[src/rtl/demapper_stream_wifi.sv]
// demapper_stream_wifi
//   Hard-decision 802.11a demapper with a per-symbol selectable modulation
//   (BPSK/QPSK/16QAM/64QAM). It queues demapped words in a small FIFO and
//   streams them out one bit per handshake, with b0 of each symbol first.
//
// Ports
//   clk           single clock
//   reset         asynchronous, active-low reset
//   flush         synchronous clear of the FIFO and the serializer
//   mod_sel       0 BPSK, 1 QPSK, 2 16QAM, 3 64QAM; sampled with each symbol
//   valid_in      symbol valid
//   ready_out     a symbol can be accepted (FIFO not full)
//   data_in_real  I sample, two's complement
//   data_in_imag  Q sample, two's complement
//   valid_out     data_out holds a valid bit
//   ready_in      downstream accepts the bit
//   data_out      serial hard bit
//   fifo_level    words queued in the FIFO (the word in the serializer is excluded)

module demapper_stream_wifi #(
    parameter int unsigned       DATA_W     = 12,
    parameter int unsigned       FIFO_DEPTH = 4,
    parameter logic [DATA_W-1:0] TH16       = 12'd648,
    parameter logic [DATA_W-1:0] TH64_2     = 12'd316,
    parameter logic [DATA_W-1:0] TH64_4     = 12'd632,
    parameter logic [DATA_W-1:0] TH64_6     = 12'd948
) (
    input  logic                          clk,
    input  logic                          reset,
    input  logic                          flush,
    input  logic [1:0]                    mod_sel,
    input  logic                          valid_in,
    output logic                          ready_out,
    input  logic [DATA_W-1:0]             data_in_real,
    input  logic [DATA_W-1:0]             data_in_imag,
    output logic                          valid_out,
    input  logic                          ready_in,
    output logic                          data_out,
    output logic [$clog2(FIFO_DEPTH):0]   fifo_level
);

    localparam int unsigned PTR_W = $clog2(FIFO_DEPTH);
    localparam int unsigned LVL_W = PTR_W + 1;

    typedef enum logic {StIdle, StShift} ser_state_e;

    // Magnitude of a two's complement sample; the most-negative value saturates
    // to the largest positive value so it still lands in the outermost region.
    function automatic logic [DATA_W-1:0] mag(input logic [DATA_W-1:0] x);
        logic [DATA_W-1:0] n;
        if (!x[DATA_W-1]) begin
            return x;
        end
        n = ~x + 1'b1;
        if (n[DATA_W-1]) begin
            return {1'b0, {(DATA_W-1){1'b1}}};
        end
        return n;
    endfunction

    function automatic logic [2:0] nbpsc(input logic [1:0] m);
        case (m)
            2'd0:    return 3'd1;
            2'd1:    return 3'd2;
            2'd2:    return 3'd4;
            default: return 3'd6;
        endcase
    endfunction

    // ------------------------------------------------------------------
    // Combinational demap
    // ------------------------------------------------------------------
    logic [DATA_W-1:0] mag_i;
    logic [DATA_W-1:0] mag_q;
    logic              sgn_i;
    logic              sgn_q;
    logic [5:0]        demap_word;

    always_comb begin
        mag_i      = mag(data_in_real);
        mag_q      = mag(data_in_imag);
        // Zero counts as positive.
        sgn_i      = ~data_in_real[DATA_W-1];
        sgn_q      = ~data_in_imag[DATA_W-1];
        demap_word = '0;
        case (mod_sel)
            2'd0: begin
                demap_word[0] = sgn_i;
            end
            2'd1: begin
                demap_word[0] = sgn_i;
                demap_word[1] = sgn_q;
            end
            2'd2: begin
                demap_word[0] = sgn_i;
                demap_word[1] = (mag_i < TH16);
                demap_word[2] = sgn_q;
                demap_word[3] = (mag_q < TH16);
            end
            default: begin
                demap_word[0] = sgn_i;
                demap_word[1] = (mag_i < TH64_4);
                demap_word[2] = (mag_i >= TH64_2) && (mag_i < TH64_6);
                demap_word[3] = sgn_q;
                demap_word[4] = (mag_q < TH64_4);
                demap_word[5] = (mag_q >= TH64_2) && (mag_q < TH64_6);
            end
        endcase
    end

    // ------------------------------------------------------------------
    // Word FIFO
    // ------------------------------------------------------------------
    logic [5:0]       word_mem [FIFO_DEPTH];
    logic [1:0]       mode_mem [FIFO_DEPTH];
    logic [PTR_W:0]   wr_ptr_q;
    logic [PTR_W:0]   rd_ptr_q;
    logic             rdy_en_q;
    logic             fifo_empty;
    logic             fifo_full;
    logic             push;
    logic             pop;
    logic [5:0]       head_word;
    logic [1:0]       head_mode;

    assign fifo_level = wr_ptr_q - rd_ptr_q;
    assign fifo_empty = (fifo_level == '0);
    assign fifo_full  = (fifo_level == LVL_W'(FIFO_DEPTH));
    // rdy_en_q keeps ready_out low while reset is asserted.
    assign ready_out  = rdy_en_q & ~fifo_full;
    assign push       = valid_in & ready_out & ~flush;
    assign head_word  = word_mem[rd_ptr_q[PTR_W-1:0]];
    assign head_mode  = mode_mem[rd_ptr_q[PTR_W-1:0]];

    always_ff @(posedge clk) begin
        if (push) begin
            word_mem[wr_ptr_q[PTR_W-1:0]] <= demap_word;
            mode_mem[wr_ptr_q[PTR_W-1:0]] <= mod_sel;
        end
    end

    always_ff @(posedge clk or negedge reset) begin
        if (!reset) begin
            wr_ptr_q <= '0;
            rd_ptr_q <= '0;
            rdy_en_q <= 1'b0;
        end else begin
            rdy_en_q <= 1'b1;
            if (flush) begin
                wr_ptr_q <= '0;
                rd_ptr_q <= '0;
            end else begin
                if (push) begin
                    wr_ptr_q <= wr_ptr_q + 1'b1;
                end
                if (pop) begin
                    rd_ptr_q <= rd_ptr_q + 1'b1;
                end
            end
        end
    end

    // ------------------------------------------------------------------
    // Serializer
    // ------------------------------------------------------------------
    ser_state_e state_q;
    ser_state_e state_d;
    logic [5:0] sh_q;
    logic [2:0] idx_q;
    logic [2:0] nbits_q;
    logic       load;
    logic       last_bit;
    logic       bit_hs;

    assign last_bit = (idx_q == nbits_q - 3'd1);
    assign bit_hs   = (state_q == StShift) & ready_in;

    always_comb begin
        state_d   = state_q;
        load      = 1'b0;
        valid_out = 1'b0;
        case (state_q)
            StIdle: begin
                if (!fifo_empty) begin
                    load    = 1'b1;
                    state_d = StShift;
                end
            end
            StShift: begin
                valid_out = 1'b1;
                if (ready_in && last_bit) begin
                    // Chain straight into the next word to avoid a bubble.
                    if (!fifo_empty) begin
                        load = 1'b1;
                    end else begin
                        state_d = StIdle;
                    end
                end
            end
            default: begin
                state_d = StIdle;
            end
        endcase
        if (flush) begin
            state_d = StIdle;
            load    = 1'b0;
        end
    end

    assign pop      = load;
    assign data_out = sh_q[0];

    always_ff @(posedge clk or negedge reset) begin
        if (!reset) begin
            state_q <= StIdle;
            sh_q    <= '0;
            idx_q   <= '0;
            nbits_q <= '0;
        end else begin
            state_q <= state_d;
            if (flush) begin
                sh_q    <= '0;
                idx_q   <= '0;
                nbits_q <= '0;
            end else if (load) begin
                sh_q    <= head_word;
                idx_q   <= '0;
                nbits_q <= nbpsc(head_mode);
            end else if (bit_hs) begin
                if (last_bit) begin
                    sh_q  <= '0;
                    idx_q <= '0;
                end else begin
                    sh_q  <= sh_q >> 1;
                    idx_q <= idx_q + 3'd1;
                end
            end
        end
    end

endmodule

[config.mk]
export PLATFORM = asap7
export DESIGN_NAME = demapper_stream_wifi
export DESIGN_NICKNAME = d
export VERILOG_FILES = /design/src/rtl/demapper_stream_wifi.sv
export SDC_FILE = /design/constraint.sdc
export NUM_CORES = 1
export LEC_CHECK = 0
export ABC_AREA = 0
export BUFFER_PORTS_ARGS = -buffer_cell BUFx2_ASAP7_75t_R
export CORE_MARGIN = 1.2
export CORE_UTILIZATION = 60
export CORNER = WC
export DETAILED_ROUTE_END_ITERATION = 8
export PLACE_DENSITY = 0.92
export SYNTH_ARGS = -nofsm -noshare
export SYNTH_HDL_FRONTEND = slang
export SYNTH_SLANG_ARGS = --single-unit
[constraint.sdc]
# times in ps, capacitances in fF
create_clock -name clk -period 820 [get_ports clk]
set_input_delay 164 -clock clk [delete_from_list [all_inputs] [get_ports clk]]
set_output_delay 164 -clock clk [all_outputs]
set_load 2 [all_outputs]
After elaboration in Yosys (flattened, before gate mapping)
Memories as Yosys holds them, arrays and structs flattened.
Index checks and enable logic that the tools add are counted.
Storage, ports and cells
  RAM bits: 32
  logic and storage cells: 92
  output and inout port bits: 6
  bits of input ports: 31
  memories kept: 2
  register bits after elaboration: 20
Memory list
  word_mem: words 4, width 6, read ports 1, clocked after Yosys merged registers in 0, write ports 1, line 114  | logic [5:0] word_mem [FIFO_DEPTH];
  mode_mem: words 4, width 2, read ports 1, clocked after Yosys merged registers in 0, write ports 1, line 115  | logic [1:0] mode_mem [FIFO_DEPTH];
Cells by class
  bitwise gates (word level): 11
  $add $sub $neg: 7
  equality and inequality tests: 6
  multiplexer cells: 40
  $lt $le $gt $ge: 8
  reduce and logical (&&, ||, !) cells: 11
Operators by type and width (count)
  $mux 12: 8
  $lt 12x10->1 const B: 6
  $mux 3: 10
  $add 12x1->12 const B: 2
  $ge 12x9->1 const B: 2
  $not 12->12: 2
  $mux 6: 3
  $mux 1: 12
  $add 3x1->3 const B: 3
  $pmux 3 s3: 1
  $mux 5: 1
  $not 1->1: 5
  $and 1x1->1: 4
  $eq 2x1->1 const B: 2
  $eq 2x2->1 const B: 2
  $logic_not 2->1: 2
  $pmux 1 s2: 2
  $pmux 2 s2: 1
  $reduce_bool 2->1: 2
  $eq 3x3->1: 1
  $eq 3x3->1 const B: 1
  $logic_and 1x1->1: 3
  $logic_not 3->1: 1
  $pmux 1 s3: 1
  6 further kinds: 6

Logic depth before layout (Yosys ltp)
Gate-level depths: netlist of the first run.
  depth after elaboration: 9
  gate-level depth with buffers: 12
  depth with buffers taken out: 11

Least setup slack after synthesis of the first run
Ideal clock, no wire load.
  kind: register to register
  start: reg rd_ptr_q[0]
  end: reg sh_q[0]
  required time: 784.8 ps
  arrival: 586.9 ps
  library setup time: 35.2 ps
  clock period less this slack: 622.1 ps
  setup slack: 197.9 ps
  stages on the path, launching flop included: 12
  buffers on the path: 0
  cell sequence: DFFASRHQNx1 -> INVx1 -> NAND2x1 -> FAx1 -> XNOR2x2 -> XOR2x2 -> INVx1 -> OR2x2 -> AND2x2 -> OR3x1 -> NOR2x1 -> AO222x2
Between the ends
  cells in the longest elaborated chain, start to end: 8
  elaborated cells between the ends (all ways): 10
  those cells by class: 1 x add/sub; 6 x mux; 2 x reduce/logical; 1 x memory
RTL lines
  from (decl): line 117  | logic [PTR_W:0] rd_ptr_q;
  from (signal assigned): line 157  | rd_ptr_q <= rd_ptr_q + 1'b1;
  $sub 3x3->3 *: line 126  | assign fifo_level = wr_ptr_q - rd_ptr_q;
  net fifo_level[2]: line 39  | output logic [$clog2(FIFO_DEPTH):0] fifo_level
  $logic_not 3->1 *: line 127  | assign fifo_empty = (fifo_level == '0);
  $mux 1 *: line 184, 193
  $mux 1: line 191  | if (ready_in && last_bit) begin
  $pmux 1 s2 *: line 182  | case (state_q)
  $mux 1 *: line 204  | if (flush) begin
  $mux 6: line 225  | end else if (load) begin
  $mux 6: line 221  | if (flush) begin
  to (signal assigned): line 226  | sh_q <= head_word;
  to (signal assigned): line 234  | sh_q <= sh_q >> 1;
  to (decl): line 168  | logic [5:0] sh_q;
Mark *: on every way through the listed nets, which the timed path passes. The rest lies on a longest branch.
A chain may end at the register's enable or synchronous reset.

Final worst setup path of the first run
  start: reg wr_ptr_q[1]
  end: out ready_out
Between the ends
  cells in the longest elaborated chain, start to end: 4
RTL lines
  from (decl): line 116  | logic [PTR_W:0] wr_ptr_q;
  from (signal assigned): line 154  | wr_ptr_q <= wr_ptr_q + 1'b1;
  $sub 3x3->3: line 126
  $eq 3x3->1: line 128  | assign fifo_full = (fifo_level == LVL_W'(FIFO_DEPTH));
  $not 1->1: line 130  | assign ready_out = rdy_en_q & ~fifo_full;
  $and 1x1->1: line 130
  to (decl): line 33  | output logic ready_out,
No other way between the ends.

==> results by stage, run 1 <==
Outcome:
- The run finished with clean final reports.

Job:
- The count of max-cap constraint violations is 0.

Global route:
- For this run, global-route usage on M2 was measured as 17.4%.
- Global routing consumed, on the M4 layer, 1.83% of the routing resources.
- For this run the aggregate overflow at the end of global routing stands at 0.
- The first-pass GRT wire length is 1.60 mm.
- The global-route track usage on M3 is 17.1%.
- In this run the most used layer during global routing was M2.
- The pin count of the biggest net entering global routing is 35.
- Global routing used 7.87% of the available tracks across all layers.
- The number of global-route vias before repair is 3725.

Place:
- In this run, placement finished with an instance count of 552.
- The number of buffers added on ports is 36.
- The total half-perimeter wirelength after legalization and detailed placement is 721 um.
- The weighted congestion at the end of routability-driven global placement is 0.562.
- The placed instances occupy a cell area of 59.1 sq um.

Floorplanning:
- The core region is 90.8 sq um.
- The starting utilization of the core area is 61.8%.
- 37 I/O pins were placed.
- In this run the vertical extent of the chip is 12.1 um.
- The die covers 146 sq um.
- In this run the horizontal extent of the chip is 12.1 um.
- The total number of placement rows is 35.

Detailed routing:
- The first TritonRoute pass finished after 3 iterations.
- In the routed layout, each cell is associated on average with a via count of 7.06.
- Once detail routing completed, the nets flagged for antenna violations numbered 0.
- For this run, design rule violations remaining after detail routing come to 0.
- The mean routed wirelength per cell is 1.67 um.
- The total detailed-routing wirelength is 933 um.
- The via total after detailed routing is 3953.
- The starting DRC count in detailed routing is 94.

Yosys:
- The gate count after technology mapping is 450.
- The synthesized cell area is 56.2 sq um.
- The commonest register cell after synthesis is DFFHQNx1.
- The most frequently used cell type in the post-synthesis netlist is INVx1.
- Ranked by total cell area, the synthesized netlist is headed by DFFHQNx1 17%, DFFASRHQNx1 13%, OA21x2 5.6%, NAND2x1 5.5%, OA211x2 5.2%.
- The mean area per synthesized cell is 0.125 sq um.
- The proportion of synthesized chip area in sequential cells is 30.1%.
- The number of warnings issued by yosys is 1.
- After synthesis, the most frequently instantiated cells are 55 x INVx1, 35 x NAND2x1, 32 x AO21x1, 32 x DFFHQNx1, 31 x OA21x2.
- The proportion of netlist area held by the largest area contributor is 16.6%.
- The post-synthesis async set-or-reset flop share is 38.5%.
- Summed over all instances, the cell type with the most area after synthesis is DFFHQNx1.
- After synthesis the netlist holds a flip-flop and latch count of 52.
- Synthesis instantiated 48 different standard cells from the library.

Power and ir drop:
- The share of total power in sequential cells is 39.7%.
- The power per cell area is 3940 mW/mm^2.
- Of the total power, combinational logic draws 45.5%.
- The internal power contribution is 153 uW.
- IR analysis of the VDD net gives a maximum drop of 0.00191 V.
- Summing internal, switching and leakage power gives 237 uW.
- Per report_power, the clock group accounts for 14.8% of the total.
- In this run the static leakage power is 0.646 uW.
- For this design the total switching power over the nets is 82.7 uW.
- Of the total power, the share spent switching nets is 35.0%.

Cells and area:
- The post-route standard cell area excluding fillers is 60.1 sq um.
- 0 antenna diodes ended up in the layout.
- The area growth from synthesis to final layout is 6.96%.
- The post-layout utilization of the core is 66.1%.
- The post-route netlist has 36.1% of its cells at a drive strength greater than 1.
- The number of cells in the finished layout apart from fillers is 560.
- The number of inserted filler cells in the final layout is 480.
- The final net count is 521.

Setup path:
- The largest fanout on the critical path is 8.
- The arrival time at the worst endpoint is 513 ps.
- The data required time of the worst path is 656 ps.
- Together, buffers and inverters on the worst path number 2.
- STA classifies the critical path startpoint as a flip-flop.
- The category of cells accounting for the largest share of critical-path delay is flip-flops.
- The cell with the largest stage delay on the worst path is DFFASRHQNx1.
- The worst setup path is of the flip-flop to primary output kind.
- On the worst path, the slowest cell contributes a delay of 144 ps.
- The element type at the critical path end is a primary output.
- The critical path goes through INVx1 > FAx1 > XNOR2x2 > XOR2x2 > OA21x2 > BUFx2.

STA:
- The shortest period the worst path allows is 677 ps.
- After routing, the total negative slack on setup checks comes to 0 ps.
- The final worst-path cycle share is 82.5%.
- The final count of hold timing violations is 0.
- For the final database, setup skew stands at 10.9 ps.
- The slew at the pin closest to its max-slew limit is 214 ps.
- Setup violations remaining at the end of the flow were counted as 0.
- The upper clock frequency limit is 1.48 GHz.
- The final max-slew violation count came to 0.
- The tightest slew margin relative to the limit is 33.1%.
- Setup repair after global routing left no endpoint under its margin.

Clocking:
- The clock root buffer is BUFx2.
- The maximum count of clock buffers along a single path is 2.
- Clock-pin slew was measured on the worst setup and hold paths at 73 ps.
- For this design, the CTS-stage hold fixing added 0 buffers.
- Clock tree synthesis found a total of 52 sinks.
- The number of clock buffers added by TritonCTS is 5.
- The H-tree generated during clock tree synthesis spans 2 levels.
- TritonCTS built the clock tree.
- For the worst-skew pair, the clock arrives at the later sink with an insertion delay of 89 ps.
- After clock tree synthesis, the repair step resized 0 gates.
- Once the clock tree was built, the setup fixing pass inserted 0 buffers.

Hold path:
- The path class of the tightest hold or removal check is input port to asynchronous set/reset pin.
## layout make-up
cell class	instances	area, sq um	share of cell area (%)
well taps	70	2.04	3.40
repair buffers	39	2.84	4.73
clock buffers	6	0.802	1.33
flip-flops and latches	52	16.9	28.2
multi-input cells	314	33.9	56.4
clock inverters	2	0.190	0.316
tie cells	21	0.919	1.53
inverters	56	2.51	4.17
## worst paths after layout
kind | from | end | slack (ps) | cells after the start
max | wr_ptr_q[1] | ready_out | 143 | 6
max reg2reg | wr_ptr_q[1] | sh_q[3] | 164 | 10
min | reset | rd_ptr_q[1] | 79 | 1
max in group asynchronous | reset | sh_q[5] | 700 | 1
min in group clk | word_mem[1][0] | word_mem[1][0] | 79 | 1
min reg2reg | word_mem[1][0] | word_mem[1][0] | 79 | 1
## metrics by stage
stage / hold WS (ps) / worst slack (ps)
final: 79.2 / 143
after global routing: 76.0 / 118
after CTS: 77.6 / 142
after detailed placement: 81.3 / 176
after global placement: 79.1 / 184
after floorplan: 76.7 / 198
## power groups by stage
stage               registers, uW  clock network, uW  logic [uW]
floorplan                    94.5                  0        94.7
global placement             95.7                  0         105
detailed placement           96.1                  0         107
CTS                          93.9               35.4         108
global route                 95.2               37.0         114
finish                       93.8               35.0         108
## cell families (layout without fill, tap and decap cells)
kind of cell / after synthesis / count (layout) / synth area share [%]
and+or+nand+nor: 159 / 159 / 26.9
AOI/OAI and AO/OA: 137 / 137 / 28.2
buffers and inverters: 83 / 103 / 9.53
DFF: 52 / 52 / 30.1
xor gates and xnor gates: 17 / 17 / 4.85
adders and majority gates: 1 / 1 / 0.363
other: 1 / 21 / 0.0779
## worst register-to-register path: cells and delay by family (launching register included)
| kind | cells | stage delay, ps |
|---|---|---|
| simple gates | 4 | 194 |
| flops | 1 | 144 |
| xor+xnor | 2 | 119 |
| buf+inv | 2 | 74 |
| compound gates | 1 | 53 |
| fa+ha+maj | 1 | 47 |
## layout by cell type (no fill, tap or decap), drive strengths merged
cell type  synthesis  routed
NOR3               4       4
AND2              16      16
INV               56      58
AOI22              1       1
TIEHI              1      21
OAI21             13      13
OR3               24      24
AO32               3       3
AND3              12      12
OR4               14      14
OAI22              1       1
AO21              34      34
AOI21              5       5
NAND3              5       5
NAND2             35      35
DFFASRHQN         20      20
OA22               5       5
NOR2              27      27
AO22               5       5
OA31               4       4
OA211             25      25
AOI211             1       1
XOR2               3       3
FA                 1       1
AO221              3       3
DFFHQN            32      32
AO31               1       1
BUF               27      45
AND4               6       6
XNOR2             14      14
OR5                1       1
AO222              5       5
OR2               15      15
OA21              31      31
## flip-flops by register name, summed over array words and instances, names as in the netlist
signal / cells
word_mem: 24
mode_mem: 8
sh_q: 6
idx_q: 3
nbits_q: 3
rd_ptr_q: 3
wr_ptr_q: 3
rdy_en_q: 1
state_q: 1
## routing by layer
| layer | up-vias | wire [um] |
|---|---|---|
| M7 | - | 0 |
| M6 | 0 | 0 |
| M5 | 0 | 16 |
| M4 | 17 | 78 |
| M3 | 182 | 488 |
| M2 | 2139 | 349 |
| M1 | 1615 | - |
No activity file was read; power rests on OpenSTA's default activity.
==> run 2, diff against run 1 <==
==> constraint.sdc (replaced) <==
# times in ps, capacitances in fF
create_clock -name clk -period 680 [get_ports clk]
set_input_delay 136 -clock clk [delete_from_list [all_inputs] [get_ports clk]]
set_output_delay 136 -clock clk [all_outputs]
set_load 2 [all_outputs]
==> run 2 against run 1 <==
- cell area rose by 0.22%
- clock-buffer cell count grew 1
- routed wire length up 4.6%
- critical path depth grew 5
- worst hold slack got worse by 29 ps
- flip-flop and latch count stayed put
- die area unchanged
- combinational power rose by 22%
- non-clock buffer count grew 5
- critical endpoint is now sh_q[4]
==> results by stage, run 2 (synthesis results as in run 1) <==
Outcome:
- The flow ran to the end, and the final reports show no timing, DRC or antenna violations.

Clocking:
- The number of buffers inserted for hold repair after clock tree synthesis is 0 (unchanged).
- The number of cells upsized or downsized after cts is 0 (unchanged).
- The count of H-tree levels built during CTS is 2 (unchanged).
- The setup fix buffers added after clock tree synthesis is 0 (unchanged).
- The sink count of the clock tree is 52 (unchanged).
- The clock slew seen by the registers of the worst setup and hold paths is 73 ps (about the same).
- TritonCTS built the clock tree.
- The tree is rooted in a BUFx2.
- The number of clock buffers inserted by TritonCTS is 5 (unchanged).
- The maximum count of clock buffers along a single path is 2 (unchanged).
- The clock latency on the worst-skew pair was 88 ps (about the same).

Floorplanning:
- The overall die height is 12.1 um (unchanged).
- The total number of placement rows is 35 (unchanged).
- The starting utilization of the core area came to 61.8% (unchanged).
- The width of the die came to 12.1 um (unchanged).
- The top-level port count was 37 (unchanged).
- The area of the placeable core is 90.8 sq um (unchanged).
- The area of the die is 146 sq um (unchanged).

Power and ir drop:
- The power per cell area is 4640 mW/mm^2 (+18%).
- The switching portion of total power came to 35.5% (+0.53 points).
- The share of total power in sequential cells came to 40.3% (+0.6 points).
- The internal power contribution is 180 uW (+17%).
- The reported leakage power is 0.647 uW (+0.21%).
- The total power after layout is 280 uW (+18%).
- The switching power summed over all nets is 99.3 uW (+20%).
- The maximum resistive drop on vdd is 0.00216 V (+13%).
- The combinational fraction of design power is 47.0% (+1.5 points).
- The share of total power in the clock network is 12.6% (-2.2 points).

STA:
- The final max-slew violation count is 0 (unchanged).
- The slew at the pin closest to its max-slew limit was 211 ps (-3.27 ps).
- The final-report setup violation count is 0 (unchanged).
- Setup repair after global routing left no endpoint under its margin.
- Counting I/O delays and the setup requirement, the final critical path takes 612 ps.
- For this run, the top clock speed supported by timing is 1.64 GHz.
- The post-route setup TNS was 0 ps (unchanged).
- The worst-case clock skew is 11.0 ps (+0.130 ps).
- The tightest slew margin relative to the limit is 34.1% (+1.0 points).
- After layout, the worst path uses 89.9% of the clock period.
- The final count of hold timing violations came to 0 (unchanged).

Cells and area:
- The area occupied by registers is 16.9 sq um (unchanged).
- The area growth from synthesis to final layout is 7.19%.
- The multi-input logic area came to 33.9 sq um (unchanged).
- Leaving out fill and tap cells, the most frequent cell in the layout is INVx1.
- The number of flip-flops in the largest register is 24 (unchanged).
- The count of antenna diodes in the layout came to 0 (unchanged).
- The number of cells in the finished layout apart from fillers is 565 (+0.89%).
- In the layout the commonest cells are 55 x INVx1, 49 x BUFx2, 35 x NAND2x1.
- The post-route standard cell area excluding fillers came to 60.2 sq um (+0.22%).
- The post-layout utilization of the core is 66.3% (+0.14 points).
- The number of inserted filler cells in the final layout is 477 (-0.63%).
- The final net count is 526 (+0.96%).
- The layout cell share with drive strength beyond 1 is 36.8% (+0.65 points).

Detailed routing:
- The M4 wire length is 95 um (+22%).
- The detailed-routed wire length on M3 is 533 um (+9.2%).
- The mean routed wirelength per cell is 1.73 um (+3.7%).
- The vias per cell is 7.14 (+1.1%).
- The total detailed-routing wirelength came to 976 um (+4.6%).
- The via total after detailed routing is 4032 (+2.0%).
- The final antenna-violating net count came to 0 (unchanged).
- The number of iterations in the first detailed-routing pass is 4 (+1).
- The remaining design rule violation count is 0 (unchanged).
- The wire length on M2 came to 331 um (-5.2%).
- The starting DRC count in detailed routing is 81 (-14%).

Setup path:
- The count of buffering cells on the critical path with inverters included is 2 (unchanged).
- The delay contributed by the slowest stage of the critical path is 110 ps (-34 ps).
- The kind of cell with the highest combined delay along the critical path is simple AND/OR/NAND/NOR gates.
- The element type at the critical path end is a flip-flop.
- The data required time of the worst path is 741 ps (+85 ps).
- The capturing point of the worst reg2reg path is sh_q[4].
- The largest fanout on the critical path came to 7 (-1).
- The reg2reg setup slack came to 68 ps (-96 ps).
- The startpoint-to-endpoint class of the critical path is flip-flop to flip-flop.
- The most frequent cell on the critical path is INVx1.
- Walking the worst path, the cells encountered are INVx1 > NAND2x1 > FAx1 > XNOR2x2 > XOR2x2 > INVx1 > OR2x2 > AND2x2 > OR3x1 > NOR2x1 > AO222x2.
- The launch instance of the worst register-to-register path is rd_ptr_q[0].
- The number of cells on the worst reg-to-reg path came to 11 (+1).
- The cell with the largest stage delay on the worst path is DFFASRHQNx1.
- The arrival time at the worst endpoint is 672 ps (+159 ps).
- The element type at the critical path start is a flip-flop.

Global route:
- The first-pass GRT wire length is 1.66 mm (+3.6%).
- The global-route congestion overflow total is 0 (unchanged).
- The pin count of the biggest net entering global routing is 35 (unchanged).
- The total track usage was 8.28% (+0.41 points).
- The number of global-route vias before repair came to 3823 (+2.6%).

Place:
- The total half-perimeter wirelength after legalization and detailed placement is 758 um (+5.0%).
- The weighted congestion at the end of routability-driven global placement is 0.542 (-3.6%).
- The post-place instance area is 59.4 sq um (+0.62%).
- The number of buffers added on ports was 36 (unchanged).
- The post-placement cell count was 557 (+0.91%).

Hold path:
- The worst hold path belongs to the class input port to asynchronous set/reset pin.

Job:
- The count of max-cap constraint violations was 0 (unchanged).
[run 2: routing by layer]
layer	part of all wire [%]	vias up	track usage, %
M5	1.5	0	1.61
M4	9.7	15	1.91
M6	0	0	0
M7	0	-	0
M1	-	1625	-
M2	34	2194	17.5
M3	55	198	18.8
[run 2: how the worst max path moves through the flow]
| stage | from | endpoint | cells past startpoint |
|---|---|---|---|
| after floorplan | rd_ptr_q[0] | sh_q[0] | 11 |
| after global placement | data_in_real[2] | word_mem[3][1] | 8 |
| after detailed placement | data_in_real[2] | word_mem[3][1] | 8 |
| after CTS | rd_ptr_q[0] | sh_q[0] | 11 |
| after global routing | rd_ptr_q[0] | word_mem[1][1] | 10 |
| final | rd_ptr_q[0] | sh_q[4] | 11 |
[run 2: stage by stage]
step | setup slack [ps] | hold slack [ps]
final | 68.4 | 49.8
after global routing | 50.8 | 49.7
after CTS | 71.2 | 52.1
after detailed placement | 62.0 | 80.5
after global placement | 71.9 | 79.4
after floorplan | 57.9 | 76.7
[run 2: area by class of cell]
class                   instances  area share (%)
multi-input cells             314            56.2
flip-flops and latches         52            28.1
repair buffers                 44            5.33
inverters                      56            4.17
well taps                      70            3.39
tie cells                      21            1.53
clock buffers                   7            1.14
clock inverters                 1           0.121
[run 2: power by group through the flow]
stage | registers, uW | clock network (uW) | logic [uW]
final | 113 | 35.3 | 132
after global routing | 114 | 37.1 | 139
after CTS | 113 | 35.3 | 131
after detailed placement | 116 | 0 | 131
after global placement | 115 | 0 | 128
after floorplan | 114 | 0 | 114
==> run 3, diff against run 2 <==
--- a/config.mk
+++ b/config.mk
@@ -12,6 +12,7 @@
 export CORNER = WC
 export DETAILED_ROUTE_END_ITERATION = 8
 export PLACE_DENSITY = 0.92
+export RECOVER_POWER = 50
 export SYNTH_ARGS = -nofsm -noshare
 export SYNTH_HDL_FRONTEND = slang
 export SYNTH_SLANG_ARGS = --single-unit
==> run 3 against run 2 <==
- via count unchanged
- clock skew unchanged
- die area unchanged
- fmax unchanged
- cell count unchanged
- critical path depth unchanged
- clock-buffer cell count unchanged
- worst hold slack unchanged
- clock power about the same
- critical path type unchanged
- largest cell class unchanged
- largest power group unchanged
==> results by stage, run 3 (synthesis results as in run 1) <==
Outcome:
- The run finished with clean final reports.

STA:
- The final max-slew violation count is 0 (unchanged).
- Setup repair after global routing left no endpoint under its margin.
- The final-report setup violation count came to 0 (unchanged).
- The worst-case clock skew was 11.0 ps (unchanged).
- The final worst-path cycle share is 89.9% (unchanged).
- The worst hold slack after final layout was 49.8 ps (unchanged).
- The slew at the pin closest to its max-slew limit is 211 ps (-0.00101 ps).
- The upper clock frequency limit is 1.64 GHz (unchanged).
- The post-route setup TNS is 0 ps (unchanged).
- The shortest period the worst path allows was 612 ps (unchanged).
- The final count of hold timing violations is 0 (unchanged).
- The tightest slew margin relative to the limit is 34.1% (about the same).
- The worst setup margin is 68.4 ps (unchanged).

Floorplanning:
- The overall die height was 12.1 um (unchanged).
- The area of the placeable core is 90.8 sq um (unchanged).
- The width of the die is 12.1 um (unchanged).
- The starting utilization of the core area is 61.8% (unchanged).
- The total number of placement rows is 35 (unchanged).
- The top-level port count came to 37 (unchanged).
- The area of the die is 146 sq um (unchanged).

Place:
- The pre-CTS worst setup slack was 62.0 ps (unchanged).
- The number of buffers added on ports is 36 (unchanged).
- The total half-perimeter wirelength after legalization and detailed placement is 758 um (unchanged).
- The weighted congestion at the end of routability-driven global placement is 0.542 (unchanged).
- The post-placement cell count is 557 (unchanged).

Global route:
- The global-route congestion overflow total is 0 (unchanged).
- The global-route M4 utilization is 1.91% (unchanged).
- The first-pass GRT wire length is 1.66 mm (unchanged).
- The pin count of the biggest net entering global routing is 35 (unchanged).
- In this run the most used layer during global routing was M3.
- The global-route track usage on M3 is 18.8% (unchanged).
- The routing usage on M2 is 17.5% (unchanged).
- The total track usage is 8.28% (unchanged).
- The number of global-route vias before repair is 3823 (unchanged).

Cells and area:
- The number of cells in the finished layout apart from fillers is 565 (unchanged).
- The number of flip-flops in the largest register was 24 (unchanged).
- The layout cell share with drive strength beyond 1 is 36.6% (-0.20 points).
- The area growth from synthesis to final layout is 7.17% (about the same).
- The final net count came to 526 (unchanged).
- The library cell used most frequently in the layout, excluding fill and tap cells, is INVx1.
- In the layout the commonest cells are 55 x INVx1, 49 x BUFx2, 35 x NAND2x1.
- The count of antenna diodes in the layout came to 0 (unchanged).

Power and ir drop:
- The reported leakage power is 0.646 uW (-0.15%).
- The switching portion of total power came to 35.5% (about the same).
- The internal power contribution is 180 uW (about the same).
- The combinational fraction of design power came to 47.0% (about the same).
- The power per cell area was 4650 mW/mm^2 (about the same).
- The switching power summed over all nets was 99.3 uW (about the same).
- The share of total power in the clock network is 12.6% (about the same).
- The share of total power in sequential cells is 40.3% (about the same).
- The maximum resistive drop on vdd came to 0.00216 V (unchanged).

Clocking:
- The number of buffers inserted for hold repair after clock tree synthesis came to 0 (unchanged).
- The clock slew seen by the registers of the worst setup and hold paths was 73 ps (about the same).
- The setup fix buffers added after clock tree synthesis was 0 (unchanged).
- CTS placed an instance of BUFx2 at the clock tree root.
- The sink count of the clock tree is 52 (unchanged).
- The count of H-tree levels built during CTS was 2 (unchanged).
- TritonCTS built the clock tree.
- The number of clock buffers inserted by TritonCTS is 5 (unchanged).
- The number of cells upsized or downsized after cts was 0 (unchanged).
- The clock latency on the worst-skew pair is 88 ps (about the same).
- The maximum count of clock buffers along a single path is 2 (unchanged).

Setup path:
- The source of the critical timing path is rd_ptr_q[0].
- The element type at the critical path end is a flip-flop.
- The reg2reg setup slack was 68 ps (about the same).
- The arrival time at the worst endpoint came to 672 ps (about the same).
- The largest fanout on the critical path is 7 (unchanged).
- The data required time of the worst path is 741 ps (about the same).
- The startpoint-to-endpoint class of the critical path is flip-flop to flip-flop.
- The worst setup path is launched from a flip-flop.
- The number of cells on the worst reg-to-reg path came to 11 (unchanged).
- The capturing point of the worst reg2reg path is sh_q[4].
- The launch instance of the worst register-to-register path is rd_ptr_q[0].

Detailed routing:
- The total detailed-routing wirelength came to 976 um (unchanged).
- The vias per cell was 7.14 (unchanged).
- The final antenna-violating net count is 0 (unchanged).
- The mean routed wirelength per cell is 1.73 um (unchanged).
- The via total after detailed routing is 4032 (unchanged).
- The remaining design rule violation count was 0 (unchanged).
- The number of iterations in the first detailed-routing pass is 4 (unchanged).
- The starting DRC count in detailed routing is 81 (unchanged).

Hold path:
- In this run the worst hold path is classified as input port to asynchronous set/reset pin.

Job:
- The count of max-cap constraint violations is 0 (unchanged).
[run 3: layout make-up]
| class | count | area, sq um |
|---|---|---|
| Tap cell | 70 | 2.04 |
| Multi-Input combinational cell | 314 | 33.8 |
| Sequential cell | 52 | 16.9 |
| Clock buffer | 7 | 0.685 |
| Clock inverter | 1 | 0.0729 |
| Fill cell | 478 | 30.6 |
| Inverter | 56 | 2.51 |
| Timing Repair Buffer | 44 | 3.21 |
| Tie cell | 21 | 0.919 |
[run 3: routing by layer]
metal	vias to the layer above	wire [um]
M1	1625	-
M2	2194	331
M3	198	533
M4	15	95
M5	0	15
M6	0	0
M7	-	0
[run 3: worst max-delay path by stage]
stage	endpoint	slack [ps]	depth (start not counted)
finish	sh_q[4]	68	11
global route	word_mem[1][1]	51	10
CTS	sh_q[0]	71	11
detailed placement	word_mem[3][1]	62	8
global placement	word_mem[3][1]	72	8
floorplan	sh_q[0]	58	11
[run 3: worst max-delay path, cell delays in order, from the launching register on]
cell	delay, ps
DFFASRHQNx1	110
INVx1	28
NAND2x1	21
FAx1	37
XNOR2x2	66
XOR2x2	54
INVx1	22
OR2x2	44
AND2x2	39
OR3x1	63
NOR2x1	47
AO222x2	53
[run 3: stage by stage]
stage                     util [%]  total power (uW)  cell area [sq um]
after floorplan                  -               228               57.0
after global placement        65.4               243               59.4
after detailed placement      65.4               246               59.4
after CTS                     66.3               280               60.2
after global routing          66.3               290               60.2
final                         66.3               280               60.2
[run 3: power by group through the flow]
stage | Combinational (uW) | Clock (uW) | Sequential, uW
finish | 132 | 35.3 | 113
global route | 139 | 37.1 | 114
CTS | 131 | 35.3 | 113
detailed placement | 131 | 0 | 116
global placement | 128 | 0 | 115
floorplan | 114 | 0 | 114
